**config.mk**
```make
export PLATFORM = asap7
export DESIGN_NAME = usb_link_scheduler
export DESIGN_NICKNAME = d
export VERILOG_FILES = /design/src/rtl/usb_link_scheduler.sv
export SDC_FILE = /design/constraint.sdc
export NUM_CORES = 1
export LEC_CHECK = 0
export BUFFER_PORTS_ARGS = -buffer_cell BUFx2_ASAP7_75t_R
export CORE_ASPECT_RATIO = 0.8
export CORE_MARGIN = 1
export CORE_UTILIZATION = 38
export CORNER = TC
export DETAILED_ROUTE_END_ITERATION = 8
export PLACE_DENSITY = 0.68
export SKIP_CTS_REPAIR_TIMING = 1
export SLEW_MARGIN = 15
export SYNTH_ARGS = -nofsm -noshare
export SYNTH_HDL_FRONTEND = slang
export SYNTH_SLANG_ARGS = --single-unit
```
**constraint.sdc**
```tcl
# times in ps, capacitances in fF
create_clock -name clk -period 700 [get_ports clk]
set_clock_uncertainty 10 [all_clocks]
set_input_delay 0 -clock clk [delete_from_list [all_inputs] [get_ports clk]]
set_output_delay 0 -clock clk [all_outputs]
set_load 5 [all_outputs]
```
**src/rtl/usb_link_scheduler.sv**
```systemverilog
// Half-duplex USB link scheduler: round-robin grant of endpoint TX queues, byte streaming
// to the transceiver, RX turnaround, inter-packet gap and bounded reply wait.
module usb_link_scheduler #(
   parameter int unsigned N_REQ        = 4,
   parameter int unsigned GAP_CYCLES   = 8,
   parameter int unsigned RESP_TIMEOUT = 255
) (
   input  logic                     clk,
   input  logic                     nRST,
   input  logic [N_REQ-1:0]         req_valid,
   input  logic [8*N_REQ-1:0]       req_data,
   input  logic [N_REQ-1:0]         req_last,
   input  logic [N_REQ-1:0]         req_expect_resp,
   output logic [N_REQ-1:0]         req_pop,
   output logic [N_REQ-1:0]         grant,
   output logic [7:0]               tx_data,
   output logic                     tx_valid,
   input  logic                     tx_accept,
   input  logic                     tx_done,
   input  logic                     rx_active,
   input  logic                     rx_eop,
   output logic                     resp_timeout,
   output logic [$clog2(N_REQ)-1:0] timeout_id,
   output logic                     busy
);

   localparam int unsigned IDX_W = $clog2(N_REQ);
   localparam int unsigned CND_W = IDX_W + 1;
   localparam int unsigned GAP_W = $clog2(GAP_CYCLES + 1);
   localparam int unsigned RSP_W = $clog2(RESP_TIMEOUT + 1);

   typedef enum logic [2:0] {
      IDLE  = 3'd0,
      LOAD  = 3'd1,
      SEND  = 3'd2,
      DRAIN = 3'd3,
      RESP  = 3'd4,
      RX    = 3'd5,
      GAP   = 3'd6
   } state_t;

   state_t           state;
   logic [IDX_W-1:0] rr_ptr;
   logic [IDX_W-1:0] g_idx;
   logic             last_q;
   logic             expect_q;
   logic [GAP_W-1:0] gap_cnt;
   logic [RSP_W-1:0] resp_cnt;

   logic [IDX_W-1:0] pick_idx;
   logic             pick_found;
   logic [CND_W-1:0] cand;

   // Round-robin search starting at rr_ptr, wrapping modulo N_REQ
   always_comb begin
      pick_found = 1'b0;
      pick_idx   = '0;
      cand       = '0;
      for (int unsigned k = 0; k < N_REQ; k++) begin
         cand = CND_W'(rr_ptr) + CND_W'(k);
         if (cand >= CND_W'(N_REQ)) begin
            cand = cand - CND_W'(N_REQ);
         end
         if (!pick_found && req_valid[cand[IDX_W-1:0]]) begin
            pick_found = 1'b1;
            pick_idx   = cand[IDX_W-1:0];
         end
      end
   end

   // Consume pulse must land in the accept cycle so the source advances before the next LOAD
   assign req_pop = (state == SEND && tx_accept) ? grant : '0;

   always_ff @(posedge clk or negedge nRST) begin
      if (!nRST) begin
         state        <= IDLE;
         rr_ptr       <= '0;
         g_idx        <= '0;
         last_q       <= 1'b0;
         expect_q     <= 1'b0;
         gap_cnt      <= '0;
         resp_cnt     <= '0;
         grant        <= '0;
         tx_data      <= '0;
         tx_valid     <= 1'b0;
         resp_timeout <= 1'b0;
         timeout_id   <= '0;
         busy         <= 1'b0;
      end else begin
         resp_timeout <= 1'b0;
         unique case (state)
            IDLE: begin
               if (rx_active) begin
                  state <= RX;
                  busy  <= 1'b1;
               end else if (pick_found) begin
                  state    <= LOAD;
                  busy     <= 1'b1;
                  g_idx    <= pick_idx;
                  grant    <= N_REQ'(1'b1) << pick_idx;
                  expect_q <= req_expect_resp[pick_idx];
               end
            end
            LOAD: begin
               if (req_valid[g_idx]) begin
                  tx_data  <= req_data[8*g_idx +: 8];
                  last_q   <= req_last[g_idx];
                  tx_valid <= 1'b1;
                  state    <= SEND;
               end
            end
            SEND: begin
               if (tx_accept) begin
                  tx_valid <= 1'b0;
                  state    <= last_q ? DRAIN : LOAD;
               end
            end
            DRAIN: begin
               if (tx_done) begin
                  rr_ptr <= (g_idx == IDX_W'(N_REQ - 1)) ? '0 : g_idx + IDX_W'(1);
                  grant  <= '0;
                  if (expect_q) begin
                     state    <= RESP;
                     resp_cnt <= '0;
                  end else begin
                     state   <= GAP;
                     gap_cnt <= '0;
                  end
               end
            end
            // Reply start beats the timeout when both land on the final count
            RESP: begin
               if (rx_active) begin
                  state <= RX;
               end else if (resp_cnt == RSP_W'(RESP_TIMEOUT - 1)) begin
                  resp_timeout <= 1'b1;
                  timeout_id   <= g_idx;
                  state        <= GAP;
                  gap_cnt      <= '0;
               end else begin
                  resp_cnt <= resp_cnt + RSP_W'(1);
               end
            end
            RX: begin
               if (rx_eop) begin
                  state   <= GAP;
                  gap_cnt <= '0;
               end
            end
            GAP: begin
               if (rx_active) begin
                  state <= RX;
               end else if (gap_cnt == GAP_W'(GAP_CYCLES - 1)) begin
                  state <= IDLE;
                  busy  <= 1'b0;
               end else begin
                  gap_cnt <= gap_cnt + GAP_W'(1);
               end
            end
            default: begin
               state <= IDLE;
               busy  <= 1'b0;
            end
         endcase
      end
   end

endmodule

```
### Word-level counts from Yosys, hierarchy flattened

Index checks and enable logic that the tools add are counted.

| word-level totals | value |
|---|---|
| flip-flop bits (word level) | 38 |
| input port bits | 50 |
| output and inout port bits | 21 |
| logic and storage cells | 155 |

| cells by class | value |
|---|---|
| add/subtract/negate cells | 10 |
| $lt $le $gt $ge | 10 |
| equal/unequal tests | 26 |
| shift-type cells | 2 |
| muxes and demuxes | 69 |
| bitwise operators | 2 |
| reductions and logical operators | 23 |

Operator list:

| operator | number |
|---|---|
| two-way mux 4 bit | 11 |
| two-way mux 8 bit | 4 |
| variable part select 32 x 6 -> 8 bit | 1 |
| two-way mux 3 bit | 10 |
| inequality test 2 bit (second input constant) | 14 |
| two-way mux 2 bit | 11 |
| case mux 3 bit (7 select lines) | 1 |
| two-way mux 1 bit | 20 |
| less-than comparator 2 x 3 -> 1 bit (second input constant) | 6 |
| case mux 4 bit (4 select lines) | 1 |
| case mux 8 bit (2 select lines) | 1 |
| binary-select mux 1 bit (select 2 bit) | 7 |
| equality test 3 bit (second input constant) | 3 |
| greater-or-equal comparator 3 bit (second input constant) | 3 |
| inequality test 3 bit (second input constant) | 3 |
| AND reduction 3 bit | 3 |
| adder 8 x 1 -> 8 bit (second input constant) | 1 |
| equality test 8 bit (second input constant) | 1 |
| case mux 4 bit (2 select lines) | 1 |
| AND reduction 4 bit | 2 |
| AND reduction 8 bit | 1 |
| subtractor 2 x 1 -> 2 bit (second input constant) | 4 |
| AND reduction 7 bit | 1 |
| adder 2 x 2 -> 3 bit (second input constant) | 2 |
| 20 further kinds | 30 |

### Logic depth before layout (Yosys ltp)

Gate-level depths: netlist (run 1).

| depth | value |
|---|---|
| word-level depth | 18 |
| depth in mapped cells | 8 |
| mapped depth without buffers | 6 |

### Worst setup path before layout (run 1)

OpenSTA, ideal clock, no wires.

| timing | value |
|---|---|
| path kind | reg2reg |
| start | register, netlist name resp_cnt[4] |
| end | register busy |
| arrival | 337.8 ps |
| data required time | 681.5 ps |
| slack | 343.7 ps |
| cell stages (with the launch flop) | 7 |
| clock period less this slack | 356.3 ps |
| path through | DFFASRHQNx1 OR4x1 OR5x2 OA211x2 OR4x2 OR4x1 AO21x2 |

RTL lines:

| what | line | source |
|---|---|---|
| end signal: assignment | 88 | `busy <= 1'b0;` |
| end signal: assignment | 95 | `busy <= 1'b1;` |
| end signal: assignment | 98 | `busy <= 1'b1;` |
| end: declaration | 24 | `output logic busy` |

### Worst setup path in the final report (run 1)

| timing | value |
|---|---|
| start | register g_idx[1] |
| end | register tx_valid |

| on the way | value |
|---|---|
| word-level cells in the longest chain between the ends | 4 |

RTL lines:

| what | line | source |
|---|---|---|
| start: declaration | 44 | `logic [IDX_W-1:0] g_idx;` |
| start signal: assignment | 99 | `g_idx <= pick_idx;` |
| binary-select mux 1 bit (select 2 bit) | 105 | `if (req_valid[g_idx]) begin` |
| two-way mux 1 bit (implied by the code) | 105 |  |
| inequality test 2 bit (no source line) | -- |  |
| AND reduction 3 bit (no source line) | -- |  |
| end signal: assignment | 85 | `tx_valid <= 1'b0;` |
| end signal: assignment | 108 | `tx_valid <= 1'b1;` |
| end signal: assignment | 114 | `tx_valid <= 1'b0;` |
| end: declaration | 17 | `output logic tx_valid,` |

Every way passes these cells. The select of a mux whose other input is x is not followed.
A chain may end at the register's enable or synchronous reset.

==> impl_metrics.csv, run 1 <==
group,metric,value,unit
sta,setup_tns,0,ps
grt,grt_first_pass_wirelength,1.32,mm
detailed_routing,drtIter0Drc,108,
synthesis,mappedNetlistArea,38.0,µm²
cts,numCtsBuffers,5,
synthesis,synthMostInstantiatedCell,"INVx1_ASAP7_75t_R",
synthesis,synth_top_area_cell,"DFFASRHQNx1_ASAP7_75t_R",
sta,max_clock_freq,2.23,GHz
layout,drive_above_1_share,42.1,%
detailed_routing,route.antenna.remaining_nets,0,
placement,globalplace.congestion,0.510,
grt,first_global_vias,2883,
synthesis,yosys.area.top_type_share,37.9,%
setup_path,worst-path-max-fanout,19,
sta,hold_viol_final,0,
setup_path,timing.critical_path.max_delay_family,"compound AO/OA/AOI/OAI gates",
synthesis,synth.yosys.warnings,1,
floorplanning,coreArea,96.1,µm²
setup_path,crit_path_end_kind,"register",
cts,clock-sinks,38,
setup_path,crit_buf_inv,3,
floorplanning,dieArea,144,µm²
floorplanning,initial_core_util,39.5,%
detailed_routing,wl_per_cell,1.67,µm
cts,max-clock-path-buffers,2,
detailed_routing,detail_route.vias_per_cell,6.43,
sta,grt_setup_unrepaired,"false",
floorplanning,floorplan.die.height,10.9,µm
grt,grtUsageTotal,6.97,%
synthesis,netlist_top_cells_area,"DFFASRHQNx1_ASAP7_75t_R 38%, NAND2x1_ASAP7_75t_R 6.0%, INVx1_ASAP7_75t_R 5.3%, OAI21x1_ASAP7_75t_R 4.9%, AO21x1_ASAP7_75t_R 4.8%",
detailed_routing,drt-total-wl,846,µm
setup_path,cp.arrival,482,ps
pwr,static-leakage-power,34.9,nW
pwr,vdd.ir_drop.worst,0.00338,V
setup_path,worstSetupStartpointType,"register",
floorplanning,fp.dieW,13.2,µm
placement,placed_cells_incl_taps,447,
cts,clock_tree_from_tritoncts,"done",
setup_path,crit_path_cell_trace,"INVx1 > OA211x2 > OR5x1 > AO32x1 > BUFx2 > INVx1",
synthesis,syn-instance-count,291,
setup_path,required_arrival_time_at_the_worst_endpoint,733,ps
floorplanning,core.rowCount,32,
cts,worst_setup_hold_path_clk_slew,22,ps
cts,clkLatencyLatePin,57,ps
setup_path,cpMaxStageDelayCell,"DFFASRHQNx1_ASAP7_75t_R",
sta,tightestPinTransition,243,ps
synthesis,most_used_flip_flop_cell_after_synthesis,"DFFASRHQNx1_ASAP7_75t_R",
placement,io_buffers,70,
grt,total_global_routing_overflow,0,
synthesis,postSynthRegisterBits,38,
sta,final-max-slew-violation-count,0,
synthesis,ys_seq_area_share,37.9,%
run,drv_cap,0,
cts,cts_root_buffer,"BUFx4_ASAP7_75t_R",
hold_path,worstHoldPathType,"in -> reg",
layout,instances_no_fill,508,
outcome,run_status,"completed",
synthesis,yosys-top-cells-count,"46 x INVx1_ASAP7_75t_R, 38 x DFFASRHQNx1_ASAP7_75t_R, 26 x NAND2x1_ASAP7_75t_R",
grt,grt_start_max_net_pins,39,
cts,cts-htree-levels,2,
placement,hpwlAfterDp,624,µm
setup_path,worst_path_largest_cell_delay,111,ps
layout,nets,493,
pwr,cellPowerDensity,8400,mW/mm²
sta,period_minus_slack,449,ps
layout,syn_to_final_growth,32.4,%
setup_path,critical-path-top-cell-by-count,"INVx1_ASAP7_75t_R",
detailed_routing,detail_route.drc_violations,0,
detailed_routing,num_vias,3266,
sta,final-setup-viol-count,0,
layout,count_of_inserted_antenna_diode_cells,0,
layout,utilization,52.3,%
sta,min_period_over_period,64.2,%
detailed_routing,detail_route.first_pass.iterations,3,
synthesis,syn-mean-instance-area,0.130,µm²
setup_path,setup.reg_to_reg.worst_slack,251,ps
synthesis,post_synth_cell_types,31,
sta,max_transition_margin,24.1,%
floorplanning,top_level_port_count,71,
synthesis,async_reset_ff_share,100,%
setup_path,timing.setup.critical_path_class,"reg -> reg",
## cells by family (layout without fill, tap and decap cells)
logic type | Yosys count | in the layout | share of synthesized area, %
AND/OR/NAND/NOR | 95 | 95 | 22.8
AO/OA/AOI/OAI | 92 | 92 | 29.1
buffers and inverters | 61 | 177 | 8.26
flip-flops | 38 | 38 | 37.9
XOR/XNOR | 4 | 4 | 1.69
other | 1 | 38 | 0.115
## worst min-delay path, stage by stage
cell                 delay, ps
BUFx2_ASAP7_75t_R           21
INVx1_ASAP7_75t_R            9
AO21x1_ASAP7_75t_R          20
AOI22x1_ASAP7_75t_R         19
OAI22x1_ASAP7_75t_R         12
## layer usage
metal	up-vias	wire length (µm)	global-route usage [%]
M1	1277	-	-
M2	1740	314	16.0
M3	192	390	12.2
M4	57	76	2.86
M5	0	64	3.51
M6	0	0	0
M7	-	0	0
## report_power, final
part | internal (mW) | total [mW] | switching, mW
clock | 0.0250 | 0.0460 | 0.0210
sequential | 0.0961 | 0.140 | 0.0435
combinational | 0.113 | 0.236 | 0.123
total | 0.234 | 0.422 | 0.188
## metrics by stage
| stage | setup WS, ps | hold WS, ps | power (mW) | instance area, µm² |
|---|---|---|---|---|
| floorplan | 344 | -31.2 | 0.330 | 39.6 |
| global placement | 284 | 25.4 | 0.359 | 45.4 |
| detailed placement | 275 | 25.1 | 0.362 | 45.4 |
| CTS | 272 | -39.1 | 0.407 | 46.4 |
| global route | 235 | 0.0184 | 0.439 | 50.3 |
| finish | 251 | 0.0740 | 0.422 | 50.3 |
## final cells by class
cell class / instances / area, µm²
Fill cell: 503 / 45.9
Tie cell: 38 / 1.66
Clock buffer: 8 / 0.962
Sequential cell: 38 / 14.4
Tap cell: 64 / 1.87
Inverter: 46 / 2.01
Timing Repair Buffer: 123 / 8.97
Multi-Input combinational cell: 191 / 20.4
## worst paths after layout
| path | from | end | cells past startpoint |
|---|---|---|---|
| max | g_idx[1] | tx_valid | 6 |
| min | req_valid[2] | grant[1] | 5 |
| max reg2reg | g_idx[1] | tx_valid | 6 |
| min reg2reg | grant[1] | grant[1] | 1 |
| max in group asynchronous | nRST | state[2] | 4 |
| min in group asynchronous | nRST | resp_cnt[1] | 4 |
## sequential cells by signal (all words and copies together) (netlist names)
name,cells
last_q,1
tx_valid,1
resp_timeout,1
expect_q,1
timeout_id,2
state,3
gap_cnt,4
busy,1
g_idx,2
rr_ptr,2
grant,4
tx_data,8
resp_cnt,8
## cells in the final DEF (no fill, tap or decap), types with 2 or more instances in the layout
cell,synthesis,final
BUFx2_ASAP7_75t_R,13,124
AND5x1_ASAP7_75t_R,2,2
OA21x2_ASAP7_75t_R,10,10
OAI21x1_ASAP7_75t_R,16,16
OA211x2_ASAP7_75t_R,14,14
OR5x1_ASAP7_75t_R,4,4
AOI211x1_ASAP7_75t_R,9,9
AO32x1_ASAP7_75t_R,2,2
INVx1_ASAP7_75t_R,46,46
TIEHIx1_ASAP7_75t_R,1,38
AOI221x1_ASAP7_75t_R,3,3
OR2x2_ASAP7_75t_R,12,12
XOR2x2_ASAP7_75t_R,3,3
AND3x1_ASAP7_75t_R,18,18
AND2x2_ASAP7_75t_R,11,11
DFFASRHQNx1_ASAP7_75t_R,38,38
OAI22x1_ASAP7_75t_R,7,7
NAND2x1_ASAP7_75t_R,26,26
AND4x1_ASAP7_75t_R,2,2
NOR2x1_ASAP7_75t_R,4,4
AOI22x1_ASAP7_75t_R,2,2
OR3x1_ASAP7_75t_R,8,8
BUFx4_ASAP7_75t_R,0,5
AO21x1_ASAP7_75t_R,21,21
OA22x2_ASAP7_75t_R,2,2
AOI21x1_ASAP7_75t_R,5,5
OR4x1_ASAP7_75t_R,6,6
Power figures use the tool's default switching activity.
==> run 2: changes to the inputs <==
Settings changed: ABC_AREA set to 1, PLACE_DENSITY 0.68 to 0.69.
Clock period 700 ps to 390 ps, I/O delays scaled along.
==> run 2 against run 1 <==
  * Wire length increased by 5.6%
  * Register-to-register slack got worse by 210 ps
  * Clock power increased by 83%
  * Synthesized cell count increased by 21%
  * Clock-buffer cell count decreased by 1
  * Non-clock buffer count decreased by 16
  * First-iteration DRC count decreased by 40%
  * Total power increased by 100%
  * Final cell count increased by 11%
  * Critical path depth increased by 8
  * Utilization decreased by 3.5 points
  * Largest cell class unchanged
==> impl_metrics.csv, run 2 <==
group,metric,value,unit
outcome,run_status,"completed",
synthesis,synth_top_area_cell,"DFFASRHQNx1_ASAP7_75t_R",
detailed_routing,route.antenna.remaining_nets,0,
cts,max-clock-path-buffers,2,
synthesis,post_synth_cell_types,40,
layout,syn_to_final_growth,26.4,%
detailed_routing,detail_route.vias_per_cell,6.09,
layout,top_regs,"resp_cnt (8), tx_data (8)",
floorplanning,floorplan.die.height,11.5,µm
sta,final-setup-viol-count,0,
floorplanning,dieArea,161,µm²
layout,multi_input_comb_area,25.0,µm²
cts,worst_setup_hold_path_clk_slew,23,ps
sta,final-max-slew-violation-count,0,
sta,layout_setup_ws,37.0,ps
setup_path,setup.reg_to_reg.worst_slack,37,ps
setup_path,worstSetupStartpointType,"register",
setup_path,crit_path_end_kind,"register",
sta,period_minus_slack,353,ps
cts,clock-sinks,38,
setup_path,cp.arrival,385,ps
placement,globalplace.congestion,0.564,
cts,clock_tree_from_tritoncts,"done",
pwr,post-layout-total-power,865,µW
synthesis,mappedNetlistArea,43.3,µm²
sta,tightestPinTransition,177,ps
synthesis,syn-mean-instance-area,0.123,µm²
sta,hold_viol_final,0,
grt,grtUsageTotal,6.51,%
sta,grt_setup_unrepaired,"false",
detailed_routing,num_vias,3426,
pwr,cellPowerDensity,15800,mW/mm²
synthesis,synth.yosys.warnings,1,
floorplanning,coreArea,112,µm²
layout,utilization,48.8,%
grt,total_global_routing_overflow,0,
detailed_routing,wl_m2,400,µm
detailed_routing,drt-total-wl,893,µm
layout,seqCellArea,14.4,µm²
synthesis,yosys-top-cells-count,"51 x AO21x1_ASAP7_75t_R, 48 x INVx1_ASAP7_75t_R, 38 x DFFASRHQNx1_ASAP7_75t_R",
floorplanning,core.rowCount,35,
placement,hpwlAfterDp,692,µm
cts,cts-htree-levels,2,
placement,post-place-ws,52.3,ps
pwr,static-leakage-power,40.0,nW
layout,drive_above_1_share,39.1,%
grt,grt_start_max_net_pins,39,
cts,cts_root_buffer,"BUFx4_ASAP7_75t_R",
cts,clkLatencyLatePin,56,ps
floorplanning,initial_core_util,38.6,%
sta,fin_hold_ws,0.141,ps
grt,grt_first_pass_wirelength,1.39,mm
synthesis,postSynthRegisterBits,38,
sta,setup_tns,0,ps
hold_path,worstHoldPathType,"in -> reg",
placement,placed_cells_incl_taps,523,
synthesis,yosys.area.top_type_share,33.3,%
cts,numCtsBuffers,5,
layout,instances_no_fill,563,
floorplanning,fp.dieW,13.9,µm
detailed_routing,drtIter0Drc,65,
layout,nets,542,
layout,layout.cells.most_common,"BUFx2_ASAP7_75t_R",
detailed_routing,detail_route.first_pass.iterations,3,
detailed_routing,detail_route.drc_violations,0,
synthesis,syn-instance-count,352,
layout,final_cell_area,54.8,µm²
setup_path,required_arrival_time_at_the_worst_endpoint,422,ps
placement,io_buffers,70,
layout,final_cell_mix,"102 x BUFx2_ASAP7_75t_R, 51 x AO21x1_ASAP7_75t_R, 48 x INVx1_ASAP7_75t_R",
sta,min_period_over_period,90.5,%
run,drv_cap,0,
synthesis,ys_seq_area_share,33.3,%
detailed_routing,wl_m3,377,µm
detailed_routing,route.m4.wl,96,µm
placement,placed_cell_area,51.4,µm²
synthesis,synthMostInstantiatedCell,"AO21x1_ASAP7_75t_R",
setup_path,worst-path-max-fanout,10,
synthesis,most_used_flip_flop_cell_after_synthesis,"DFFASRHQNx1_ASAP7_75t_R",
layout,filler_cell_count,589,
pwr,vdd.ir_drop.worst,0.00355,V
grt,first_global_vias,2958,
layout,count_of_inserted_antenna_diode_cells,0,
sta,max_transition_margin,44.6,%
floorplanning,top_level_port_count,71,
sta,max_clock_freq,2.83,GHz
synthesis,netlist_top_cells_area,"DFFASRHQNx1_ASAP7_75t_R 33%, AO21x1_ASAP7_75t_R 10%, NOR2x1_ASAP7_75t_R 6.3%, OA21x2_ASAP7_75t_R 5.9%, NAND2x1_ASAP7_75t_R 5.9%",
setup_path,timing.setup.critical_path_class,"reg -> reg",
detailed_routing,wl_per_cell,1.59,µm
synthesis,async_reset_ff_share,100,%
-- run 2: cell types whose count changed after synthesis, moves of 6 or more --
cell	before	now
AO21x1_ASAP7_75t_R	21	51
AOI211x1_ASAP7_75t_R	9	0
AOI21x1_ASAP7_75t_R	5	11
NAND2x2_ASAP7_75t_R	0	6
NOR2x1_ASAP7_75t_R	4	31
OA211x2_ASAP7_75t_R	14	1
OA21x2_ASAP7_75t_R	10	25
OR2x2_ASAP7_75t_R	12	5
-- run 2: cell families after synthesis --
group           synth area share (%)
compound gates                  26.4
xor+xnor                        2.63
buf+inv                         9.02
flops                           33.3
other cells                    0.101
simple gates                    28.6
-- run 2: power by group --
group,switching (mW),internal (mW)
clock,0.0387,0.0456
sequential,0.0386,0.148
combinational,0.337,0.257
-- run 2: worst max-delay path, cell delays in order, from the launching register on --
cell and delay [ps]:
DFFASRHQNx1_ASAP7_75t_R 58, BUFx3_ASAP7_75t_R 37, INVx8_ASAP7_75t_R 21, NAND2x2_ASAP7_75t_R 13, AOI21x1_ASAP7_75t_R 23, NOR2x2_ASAP7_75t_R 25
NAND2x1_ASAP7_75t_R 16, NOR2x1_ASAP7_75t_R 21, NOR2x2_ASAP7_75t_R 21, OAI21x1_ASAP7_75t_R 14, NAND2x1_ASAP7_75t_R 14, OAI21x1_ASAP7_75t_R 11
BUFx2_ASAP7_75t_R 20, OAI21x1_ASAP7_75t_R 11, BUFx2_ASAP7_75t_R 18
-- run 2: layout make-up --
| class | instances | area share, % |
|---|---|---|
| Clock buffer | 7 | 1.68 |
| Clock inverter | 1 | 0.133 |
| Inverter | 57 | 5.17 |
| Multi-Input combinational cell | 245 | 45.6 |
| Sequential cell | 38 | 26.3 |
| Tap cell | 70 | 3.73 |
| Tie cell | 38 | 3.04 |
| Timing Repair Buffer | 107 | 14.4 |
-- run 2: layer usage --
layer / global-route usage [%] / up-vias / share of wire [%]
M5: 1.63 / 0 / 2.1
M7: 0 / - / 0
M3: 11.0 / 200 / 42
M1: - / 1392 / -
M4: 2.04 / 16 / 11
M6: 0 / 0 / 0
M2: 17.4 / 1818 / 45
-- run 2: worst paths after layout --
| kind | start | to | depth (start not counted) |
|---|---|---|---|
| setup / recovery | rr_ptr[0] | expect_q | 14 |
| setup reg to reg | rr_ptr[0] | expect_q | 14 |
| hold reg to reg | grant[1] | grant[1] | 1 |
| max in group asynchronous | nRST | resp_cnt[4] | 4 |
| hold / removal | tx_accept | tx_valid | 5 |
| min in group asynchronous | nRST | resp_timeout | 4 |
==> run 3: changes to the inputs <==
Settings changed: REMOVE_ABC_BUFFERS set to 1.
==> run 3 against run 2 <==
  * Worst setup slack better by 3.2 ps
  * Global-route usage is 0.27 points higher
  * Wire length up 1.1%
  * Die area unchanged
  * Largest cell class unchanged
  * Flip-flop and latch count is the same
  * Design area about the same
  * Register-to-register slack better by 3 ps
  * Combinational power about the same
==> impl_metrics.csv, run 3 (synthesized netlist as in run 2, its figures left out) <==
group,metric,value,unit
pwr,cellPowerDensity,15800,mW/mm²
sta,grt_setup_unrepaired,"false",
cts,clock_tree_from_tritoncts,"done",
layout,top_regs,"resp_cnt (8), tx_data (8)",
grt,grtUsageTotal,6.79,%
setup_path,worst-path-max-fanout,10,
floorplanning,core.rowCount,35,
sta,setup_tns,0,ps
setup_path,timing.setup.critical_path_class,"reg -> reg",
grt,grt_first_pass_wirelength,1.47,mm
hold_path,worst_hold_startpoint,"rx_active",
placement,placed_cell_area,51.4,µm²
detailed_routing,num_vias,3518,
setup_path,crit_path_end_kind,"register",
layout,filler_cell_count,616,
layout,multi_input_comb_area,25.0,µm²
placement,globalplace.congestion,0.585,
grt,global_route.usage.m3,12.4,%
sta,hold_viol_final,0,
layout,utilization,48.8,%
floorplanning,coreArea,112,µm²
grt,grt_start_max_net_pins,39,
floorplanning,fp.dieW,13.9,µm
detailed_routing,detail_route.first_pass.iterations,4,
cts,clock-sinks,38,
detailed_routing,detail_route.drc_violations,0,
layout,final_cell_area,54.7,µm²
cts,clkLatencyLatePin,57,ps
sta,final-max-slew-violation-count,0,
grt,total_global_routing_overflow,0,
detailed_routing,route.antenna.remaining_nets,0,
run,drv_cap,0,
setup_path,worstSetupStartpointType,"register",
placement,placed_cells_incl_taps,523,
layout,seqCellArea,14.4,µm²
detailed_routing,drtIter0Drc,68,
layout,nets,542,
floorplanning,top_level_port_count,71,
layout,layout.cells.most_common,"BUFx2_ASAP7_75t_R",
cts,cts-htree-levels,2,
hold_path,min_to,"state[0]",
setup_path,rr_endpoint,"expect_q",
floorplanning,dieArea,161,µm²
outcome,run_status,"completed",
setup_path,setup.reg_to_reg.worst_slack,40,ps
sta,final-setup-viol-count,0,
setup_path,cp.arrival,383,ps
grt,global_route.usage.m4,2.17,%
layout,syn_to_final_growth,26.4,%
sta,max_clock_freq,2.86,GHz
layout,final_cell_mix,"102 x BUFx2_ASAP7_75t_R, 51 x AO21x1_ASAP7_75t_R, 48 x INVx1_ASAP7_75t_R",
layout,drive_above_1_share,39.1,%
layout,count_of_inserted_antenna_diode_cells,0,
grt,gr-usage-m2,16.6,%
grt,globalRoute.busiestLayer,"M2",
cts,max-clock-path-buffers,2,
floorplanning,initial_core_util,38.6,%
placement,hpwlAfterDp,695,µm
sta,min_period_over_period,89.7,%
detailed_routing,wl_per_cell,1.60,µm
sta,max_transition_margin,47.6,%
detailed_routing,detail_route.vias_per_cell,6.25,
sta,period_minus_slack,350,ps
setup_path,rr_worst_depth,14,
cts,numCtsBuffers,5,
grt,first_global_vias,3250,
detailed_routing,drt-total-wl,903,µm
sta,tightestPinTransition,168,ps
setup_path,required_arrival_time_at_the_worst_endpoint,423,ps
setup_path,critical_path.reg2reg.startpoint,"rr_ptr[0]",
layout,instances_no_fill,563,
hold_path,min_delay_path_depth,4,
placement,io_buffers,70,
cts,worst_setup_hold_path_clk_slew,26,ps
floorplanning,floorplan.die.height,11.5,µm
pwr,static-leakage-power,40.0,nW
hold_path,worstHoldPathType,"in -> reg",
pwr,vdd.ir_drop.worst,0.00352,V
cts,cts_root_buffer,"BUFx4_ASAP7_75t_R",
-- run 3: cell count changes in the layout (fill, tap and decap cells not counted) --
| cell | previous run | this run |
|---|---|---|
| INVx4_ASAP7_75t_R | 2 | 3 |
| BUFx10_ASAP7_75t_R | 2 | 1 |
| INVx3_ASAP7_75t_R | 2 | 1 |
| BUFx8_ASAP7_75t_R | 0 | 1 |
-- run 3: worst max-delay path by stage --
stage                         start  cells after the start  slack [ps]           to
after floorplan            g_idx[0]                      8           4     state[0]
after global placement     state[2]                      8          58  resp_cnt[3]
after detailed placement   state[2]                      8          51  resp_cnt[3]
after CTS                  state[2]                      8          51  resp_cnt[3]
after global routing      rr_ptr[0]                     14          24     expect_q
final                     rr_ptr[0]                     14          40     expect_q
-- run 3: power breakdown --
part	switching, mW	internal, mW
logic	0.336	0.257
registers	0.0390	0.148
clock network	0.0408	0.0437
total	0.416	0.449
-- run 3: worst max-delay path: stages (launching register included) --
cell and delay, ps:
DFFASRHQNx1_ASAP7_75t_R 58, BUFx3_ASAP7_75t_R 37, INVx8_ASAP7_75t_R 20, NAND2x2_ASAP7_75t_R 13, AOI21x1_ASAP7_75t_R 23, NOR2x2_ASAP7_75t_R 25, NAND2x1_ASAP7_75t_R 16, NOR2x1_ASAP7_75t_R 21
NOR2x2_ASAP7_75t_R 21, OAI21x1_ASAP7_75t_R 14, NAND2x1_ASAP7_75t_R 15, OAI21x1_ASAP7_75t_R 11, BUFx2_ASAP7_75t_R 20, OAI21x1_ASAP7_75t_R 11, BUFx2_ASAP7_75t_R 18
-- run 3: layout make-up --
class | instances | share of cell area (%)
multi-input combinational | 245 | 45.6
sequential | 38 | 26.3
timing repair buffer | 107 | 14.4
inverter | 57 | 5.17
tap | 70 | 3.73
tie | 38 | 3.04
clock buffer | 7 | 1.62
clock inverter | 1 | 0.160
-- run 3: metal layers --
| metal | vias up | wire, µm |
|---|---|---|
| M1 | 1392 | - |
| M2 | 1907 | 380 |
| M3 | 180 | 396 |
| M4 | 39 | 84 |
| M5 | 0 | 41 |
| M6 | 0 | 0 |
| M7 | - | 0 |
-- run 3: metrics by stage --
step           total power, mW  setup slack (ps)  hold slack, ps
6_report                 0.865              40.2            1.38
5_1_grt                  0.902              24.4            1.22
4_1_cts                  0.838              51.1           -34.9
3_5_place_dp             0.753              51.3            28.5
3_3_place_gp             0.747              58.3            26.7
2_1_floorplan            0.663              3.60           -31.2
